<file path="src/rtl/uart_tx_axi.sv">
// rtl/uart_tx_axi.sv - AXI4-lite write master handing one byte at a time to the UART Lite TX FIFO
// Define UART_TX_STATUS_POLL_EN to poll the status register for TX FIFO room before every write.
module uart_tx_axi #(
    parameter logic [3:0] TX_ADDR    = 4'h4,
    parameter logic [3:0] STAT_ADDR  = 4'h8,
    parameter int         TXFULL_BIT = 3
) (
    input  logic        clk,
    input  logic        rst,
    output logic [3:0]  uart_axi_awaddr,
    output logic        uart_axi_awvalid,
    input  logic        uart_axi_awready,
    output logic [31:0] uart_axi_wdata,
    output logic [3:0]  uart_axi_wstrb,
    output logic        uart_axi_wvalid,
    input  logic        uart_axi_wready,
    input  logic [1:0]  uart_axi_bresp,
    input  logic        uart_axi_bvalid,
    output logic        uart_axi_bready,
    output logic [3:0]  uart_axi_araddr,
    output logic        uart_axi_arvalid,
    input  logic        uart_axi_arready,
    input  logic [31:0] uart_axi_rdata,
    input  logic [1:0]  uart_axi_rresp,
    input  logic        uart_axi_rvalid,
    output logic        uart_axi_rready,
    input  logic [7:0]  data,
    input  logic        en,
    output logic        busy,
    output logic        done,
    output logic        err
);

    typedef enum logic [2:0] {IDLE, STAT_AR, STAT_R, WRITE, RESP} state_t;

    state_t     state;
    logic [7:0] byte_q;

    assign uart_axi_awaddr = TX_ADDR;
    assign uart_axi_wdata  = {24'h0, byte_q};
    assign uart_axi_wstrb  = 4'b0001;
    assign uart_axi_araddr = STAT_ADDR;

    // Only the full bit of the status word matters; the rest is deliberately ignored.
    logic unused_status;
    assign unused_status = ^{uart_axi_rdata, uart_axi_rresp, uart_axi_arready, uart_axi_rvalid};

`ifdef UART_TX_STATUS_POLL_EN
    logic arvalid_q;
    logic rready_q;
    assign uart_axi_arvalid = arvalid_q;
    assign uart_axi_rready  = rready_q;
`else
    assign uart_axi_arvalid = 1'b0;
    assign uart_axi_rready  = 1'b0;
`endif

    always_ff @(posedge clk or posedge rst) begin
        if (rst) begin
            state            <= IDLE;
            byte_q           <= 8'h00;
            uart_axi_awvalid <= 1'b0;
            uart_axi_wvalid  <= 1'b0;
            uart_axi_bready  <= 1'b0;
            busy             <= 1'b0;
            done             <= 1'b0;
            err              <= 1'b0;
`ifdef UART_TX_STATUS_POLL_EN
            arvalid_q        <= 1'b0;
            rready_q         <= 1'b0;
`endif
        end else begin
            done <= 1'b0;
            case (state)
                IDLE: begin
                    if (en) begin
                        byte_q <= data;
                        busy   <= 1'b1;
                        err    <= 1'b0;
`ifdef UART_TX_STATUS_POLL_EN
                        arvalid_q <= 1'b1;
                        state     <= STAT_AR;
`else
                        uart_axi_awvalid <= 1'b1;
                        uart_axi_wvalid  <= 1'b1;
                        state            <= WRITE;
`endif
                    end
                end
`ifdef UART_TX_STATUS_POLL_EN
                STAT_AR: begin
                    if (arvalid_q && uart_axi_arready) begin
                        arvalid_q <= 1'b0;
                        rready_q  <= 1'b1;
                        state     <= STAT_R;
                    end
                end
                STAT_R: begin
                    if (uart_axi_rvalid && rready_q) begin
                        rready_q <= 1'b0;
                        // A failed status read is treated like a full FIFO: ask again.
                        if (uart_axi_rresp != 2'b00 || uart_axi_rdata[TXFULL_BIT]) begin
                            arvalid_q <= 1'b1;
                            state     <= STAT_AR;
                        end else begin
                            uart_axi_awvalid <= 1'b1;
                            uart_axi_wvalid  <= 1'b1;
                            state            <= WRITE;
                        end
                    end
                end
`endif
                WRITE: begin
                    if (uart_axi_awready) uart_axi_awvalid <= 1'b0;
                    if (uart_axi_wready)  uart_axi_wvalid  <= 1'b0;
                    // Each channel is finished if already dropped or handshaking now.
                    if ((!uart_axi_awvalid || uart_axi_awready) &&
                        (!uart_axi_wvalid  || uart_axi_wready)) begin
                        uart_axi_bready <= 1'b1;
                        state           <= RESP;
                    end
                end
                RESP: begin
                    if (uart_axi_bvalid && uart_axi_bready) begin
                        uart_axi_bready <= 1'b0;
                        busy            <= 1'b0;
                        done            <= 1'b1;
                        err             <= (uart_axi_bresp != 2'b00);
                        state           <= IDLE;
                    end
                end
                default: state <= IDLE;
            endcase
        end
    end

endmodule
</file>
<file path="config.mk">
export PLATFORM = ihp-sg13g2
export DESIGN_NAME = uart_tx_axi
export DESIGN_NICKNAME = d
export VERILOG_FILES = /design/src/rtl/uart_tx_axi.sv
export SDC_FILE = /design/constraint.sdc
export NUM_CORES = 1
export LEC_CHECK = 0
export ABC_AREA = 1
export ABC_CLOCK_PERIOD_IN_PS = 800
export CORE_AREA = 18 18 81 84
export DETAILED_ROUTE_END_ITERATION = 10
export DIE_AREA = 0 0 99 102
export DONT_BUFFER_PORTS = 1
export PLACE_DENSITY = 0.56
export SYNTH_ARGS = -nofsm -noshare
export SYNTH_HDL_FRONTEND = slang
export SYNTH_SLANG_ARGS = --single-unit
export TNS_END_PERCENT = 50
</file>
<file path="constraint.sdc">
create_clock -name clk -period 0.8 [get_ports clk]
set_input_delay 0.16 -clock clk [delete_from_list [all_inputs] [get_ports clk]]
set_output_delay 0.16 -clock clk [all_outputs]
set_load 0.03 [all_outputs]
</file>
<file path="ihp-sg13g2_excerpts/config.mk">
# From ihp-sg13g2/config.mk (excerpt)
# A value set with ?= is a default, which the design's own settings replace.
export DONT_USE_CELLS += \
sg13g2_lgcp_1 \
sg13g2_sighold \
sg13g2_slgcp_1 \
sg13g2_dfrbp_2
export IO_PLACER_V ?= Metal2
export IO_PLACER_H ?= Metal3
export CORE_MARGIN ?= 17.5
export PLACE_DENSITY ?= 0.65
export MIN_ROUTING_LAYER    ?= Metal2
export MAX_ROUTING_LAYER    ?= Metal5
</file>
<file path="ihp-sg13g2_excerpts/tech.lef">
# From ihp-sg13g2/lef/sg13g2_tech.lef (excerpt)
LAYER Metal2
  TYPE ROUTING ;
  DIRECTION VERTICAL ;
  PITCH 0.48 ;
  WIDTH 0.20 ;
END Metal2
LAYER Metal3
  TYPE ROUTING ;
  DIRECTION HORIZONTAL ;
  PITCH 0.42 ;
  WIDTH 0.20 ;
END Metal3
LAYER Metal4
  TYPE ROUTING ;
  DIRECTION VERTICAL ;
  PITCH 0.48 ;
  WIDTH 0.20 ;
END Metal4
LAYER Metal5
  TYPE ROUTING ;
  DIRECTION HORIZONTAL ;
  PITCH 0.42 ;
  WIDTH 0.20 ;
END Metal5
# From ihp-sg13g2/lef/sg13g2_stdcell.lef (excerpt)
SITE CoreSite
  CLASS CORE ;
  SIZE 0.48 BY 3.78 ;
END CoreSite
</file>
<file path="ihp-sg13g2_excerpts/setRC.tcl">
# From ihp-sg13g2/setRC.tcl (excerpt)
# Resistance in kohm and capacitance in pF, per um of wire. Final timing uses extracted values instead.
set_layer_rc -layer Metal2 -resistance 2.53519E-03 -capacitance 1.69121E-04
set_layer_rc -layer Metal3 -resistance 1.54329E-03 -capacitance 1.82832E-04
set_layer_rc -layer Metal4 -resistance 6.31424E-04 -capacitance 1.66454E-04
set_layer_rc -layer Metal5 -resistance 6.84051E-04 -capacitance 8.57431E-05
set_wire_rc -signal -resistance 2.07259E-03 -capacitance 1.73072E-04
set_wire_rc -clock -resistance 2.48603E-03 -capacitance 1.44812E-04
</file>
<file path="ihp-sg13g2_excerpts/cells.lib">
/* An excerpt, not the whole library; the values are those that the flow read. Cells: for some kinds
   of gate, the type with the most total area after synthesis. Some cells of the worst setup path
   after layout are included. Some of that path's arcs have their delay table, with only the index
   points near the path's slews and loads. Everything else is left out. */
/* ihp-sg13g2/lib/sg13g2_stdcell_typ_1p20V_25C.lib */
library (sg13g2_stdcell_typ_1p20V_25C) {
  delay_model : table_lookup;
  capacitive_load_unit (1,pf);
  leakage_power_unit : "1pW";
  time_unit : "1ns";
  voltage_unit : "1V";
  nom_temperature : 25;
  nom_voltage : 1.2;
  operating_conditions (sg13g2_stdcell_typ_1p20V_25C) {
    process : 1;
    temperature : 25;
    voltage : 1.2;
  }
  lu_table_template (TIMING_DELAY_7x7ds1) {
    variable_1 : input_net_transition;
    variable_2 : total_output_net_capacitance;
  }
  cell (sg13g2_buf_1) {
    area : 7.2576;
    cell_leakage_power : 110.317;
    pin (X) {
      direction : "output";
      function : "A";
      timing () {
        related_pin : "A";
        timing_sense : positive_unate;
        timing_type : combinational;
        cell_rise (TIMING_DELAY_7x7ds1) {
          index_1 ("0.0186, 0.0966");
          index_2 ("0.0234, 0.039");
          values ( \
            "0.115315, 0.158891", \
            "0.149228, 0.192875" \
          );
        }
      }
    }
    pin (A) {
      direction : "input";
      capacitance : 0.00226339;
    }
  }
  cell (sg13g2_dfrbpq_1) {
    area : 48.9888;
    cell_leakage_power : 510.516;
    pin (Q) {
      direction : "output";
      function : "IQ";
      timing () {
        related_pin : "CLK";
        timing_sense : non_unate;
        timing_type : rising_edge;
        cell_rise (TIMING_DELAY_7x7ds1) {
          index_1 ("0.0186, 0.0966, 0.174");
          index_2 ("0.001, 0.0234, 0.039");
          values ( \
            "0.156312, 0.221556, 0.264872", \
            "0.193883, 0.259702, 0.303134", \
            "0.219552, 0.28525, 0.328671" \
          );
        }
      }
    }
    pin (CLK) {
      direction : "input";
      capacitance : 0.00276968;
    }
    pin (D) {
      direction : "input";
      capacitance : 0.00141962;
    }
    pin (RESET_B) {
      direction : "input";
      capacitance : 0.00508666;
    }
    ff (IQ,IQN) {
      clear : "RESET_B'";
      clocked_on : "CLK";
      next_state : "D";
    }
  }
  cell (sg13g2_inv_1) {
    area : 5.4432;
    cell_leakage_power : 63.0032;
    pin (Y) {
      direction : "output";
      function : "!(A)";
    }
    pin (A) {
      direction : "input";
      capacitance : 0.00286745;
    }
  }
  cell (sg13g2_nand2_1) {
    area : 7.2576;
    cell_leakage_power : 81.2456;
    pin (Y) {
      direction : "output";
      function : "!(A*B)";
    }
    pin (A) {
      direction : "input";
      capacitance : 0.00288593;
    }
    pin (B) {
      direction : "input";
      capacitance : 0.00297812;
    }
  }
  cell (sg13g2_o21ai_1) {
    area : 9.072;
    cell_leakage_power : 126.64;
    pin (Y) {
      direction : "output";
      function : "!((A1+A2)*B1)";
    }
    pin (A1) {
      direction : "input";
      capacitance : 0.00337155;
    }
    pin (A2) {
      direction : "input";
      capacitance : 0.0033406;
    }
    pin (B1) {
      direction : "input";
      capacitance : 0.00320963;
    }
  }
}
</file>
Cells and area after synthesis, for the excerpt's cell types.
Cells by type: dfrbpq_1 (number 16, area 783.8 um2); buf_1 (number 38, area 275.8 um2); nand2_1 (number 20, area 145.2 um2); inv_1 (number 16, area 87.1 um2); o21ai_1 (number 9, area 81.6 um2); other types (9) (number 16, area 161.5 um2); all cells (number 115, area 1535.0 um2).

Worst setup path after layout, arc by arc. Extracted parasitics: loads include the wires, and delays are computed at the effective capacitance, not at the whole load.

Path type: register to output. Clock arrival at the launching flip-flop: 0.1825 ns.

Arcs: dfrbpq_1 (timing arc CLK to Q, edge in and out rise to rise, wire delay to the input 0.0000 ns, slew at the input 0.0520 ns, fanout 3, load capacitance 0.0128 pF, cell delay 0.2069 ns, arrival at the output 0.3894 ns); buf_1 (timing arc A to X, edge in and out rise to rise, wire delay to the input 0.0002 ns, slew at the input 0.0610 ns, fanout 1, load capacitance 0.0329 pF, cell delay 0.1601 ns, arrival at the output 0.5496 ns).

Arrival time: 0.5501 ns. Required time: 0.6400 ns. Slack: 0.0899 ns.

==> impl_results.md <==
* Non-filler instance count after layout at 127
* Hold path cells at 2
* First-pass GRT wire length at 4580 microns
* Combinational power share at 9.2%
* Final Hold Fails at 0
* Final setup viols at 0
* # DRC at 0
* # hold bufs at CTS at 0
* GRT Total Usage at 4.42%
* TNS Setup at 0 ns
* Vias per cell at 4.24
* Worst path slowest cell: dfrbpq_1
* Vias in the first global route at 622
* Mapped Cells at 115
* Die area at 0.0101 sq mm
* CP Class: reg2out
* Core Rows at 17
* RSZ-0062 raised after global routing: false
* Area grow syn2layout at 6.15%
* CTS Buffer Depth at 2
* Antenna-violating nets left at 0
* Crit-path max FO at 3
* Routed via count at 538
* Area contributors post-synth: dfrbpq_1 51%, buf_1 18%, nand2_1 9.5%
* Initial Utilization at 38.3%
* Cts bufs inserted at 5
* Final Util at 40.6%
* Clk Latency, worst-skew pair at 0.18 ns
* Slew Limit Fails at 0
* Dominant cell type by area after synthesis: dfrbpq_1
* Share of cells above drive strength 1 at 11.0%
* Final hold slack at 0.0898 ns
* Worst-Margin Slew at 0.166 ns
* Critical path arrival at 0.55 ns
* Die W at 99 microns
* I/O Buffers at 0
* Worst min path class: in2reg
* Final Skew at 0.00507 ns
* Slowest cell delay on critical path at 0.21 ns
* Core ar. at 0.00401 sq mm
* VDD IR max at 4.62 mV
* Total grt overflow at 0
* Number of cells on the critical path at 1
* Cell Area, Synth at 0.00153 sq mm
* #FFs+latches synth at 16
* Worst r2r path cells at 6
* Internal power at 1.18 mW
* Dpl cell area at 0.00157 sq mm
* Clock Power Share at 19.8%
* Dpl cells at 120
* Initial antenna violation count at 0
* Element type at the critical path end: primary output
* Top cell family by delay on the critical path: flip-flops
* DIE HEIGHT at 102 microns
* Post-synth top area share at 51.1%
* MaxCap Viol Count at 0
* Final nets at 181
* Crit path buffers/inverters at 1
* WL per Instance at 23.9 microns
* WL final at 3040 microns
* Final min period at 0.710 ns
* Outcome: complete, no violations
* YS warnings at 1
* Slew margin rel. at 93.4%
* Antenna cell count at 0
* Psw at 300 uW
* Fin area at 0.00163 sq mm
* Crit path launch type: register
* Crit path cell chain: buf_1
* # IOs at 104
* Clock transition at path regs at 0.05 ns
* Dpl hpwl at 2610 microns
* Pleak at 150 nW
* Required @ worst endpoint at 0.64 ns
* Seq/Total Area, Yosys at 51.1%
* N_taps at 0
* Gpl congestion at 0.542
* Sw Ratio at 20.2%
* Drt first-iter violations at 21
* Tcrit/Tclk final at 88.8%
* Htree depth at 2
* CTS tree: done
* Clock Tree Root: buf_2
* Largest net degree at the start of global routing at 9
* Cell area power density at 911 mW/mm^2
* F_max at 1410 MHz
* Max-fanout violation count at 0
* Average size of a mapped cell at 13.3 sq um
* Seq pwr share at 71.0%
* CTS sink cnt at 16
* Distinct cells, synth at 14
* First drt pass iteration count at 3
-- cell type report --
cell class	count	area (sq um)
sequential	16	784
inverter	16	87.1
tie	38	276
fill	271	2380
timing repair buffer	11	92.5
multi-input combinational	41	345
clock buffer	5	45.4
-- synthesized netlist by cell type --
cell / n
dfrbpq_1: 16
buf_1: 38
nand2_1: 20
tielo: 1
inv_1: 16
nand2_2: 3
buf_4: 2
o21ai_1: 9
nand3_1: 3
a21oi_1: 1
nor3_1: 1
tiehi: 1
nor2_2: 2
nand2b_1: 2
-- stage by stage --
step / worst slack [ns] / power, mW
after floorplan: 0.133 / 1.23
after global placement: 0.109 / 1.20
after detailed placement: 0.105 / 1.20
after CTS: 0.0692 / 1.49
after global routing: 0.0158 / 1.54
final: 0.0899 / 1.48
-- layout by cell type, fill, tap and decap left out, drive strengths merged --
master  instances
dfrbpq         16
nor3            1
a21oi           1
nand3           3
buf            16
inv            16
tielo          35
o21ai           9
nor2            2
tiehi           3
nand2b          2
nand2          23
-- final timing paths --
path	from	to	slack [ns]
max in group asynchronous	rst	byte_q[7]	0.39
worst max-delay path	uart_axi_wvalid	uart_axi_wvalid	0.09
min in group asynchronous	rst	uart_axi_awvalid	0.17
worst min-delay path	data[5]	byte_q[5]	0.09
worst max register to register	state[2]	busy	0.13
worst min register to register	uart_axi_wvalid	uart_axi_wvalid	0.34
-- sequential cells by signal, summed over array words and instances, names as in the netlist --
name              flops
uart_axi_bready       1
err                   1
busy                  1
uart_axi_wvalid       1
state                 2
uart_axi_awvalid      1
done                  1
byte_q                8
-- power by group through the flow --
| stage | Sequential, mW | Combinational, mW | Clock (mW) |
|---|---|---|---|
| global placement | 1.07 | 0.126 | 0 |
| CTS | 1.05 | 0.127 | 0.310 |
| finish | 1.05 | 0.136 | 0.294 |
| floorplan | 1.07 | 0.157 | 0 |
| global route | 1.05 | 0.147 | 0.344 |
| detailed placement | 1.07 | 0.127 | 0 |
-- logic make-up after synthesis --
family / share of synthesized area (%)
AOI/OAI and AO/OA: 5.91
buffers and inverters: 25.5
DFF: 51.1
other: 0.946
and+or+nand+nor: 16.5
-- routing by layer --
metal	up-vias	GRT usage [%]	wire length, microns
Metal5	-	0	0
Metal4	0	0	9
Metal3	4	6.99	1280
Metal1	303	-	-
Metal2	231	11.1	1750
-- timing repair --
action                     in CTS  in global routing
setup endpoints to repair       0                  1
resized for setup               0                  0
setup buffers                   0                  2
(Power assumes the default switching activity.)
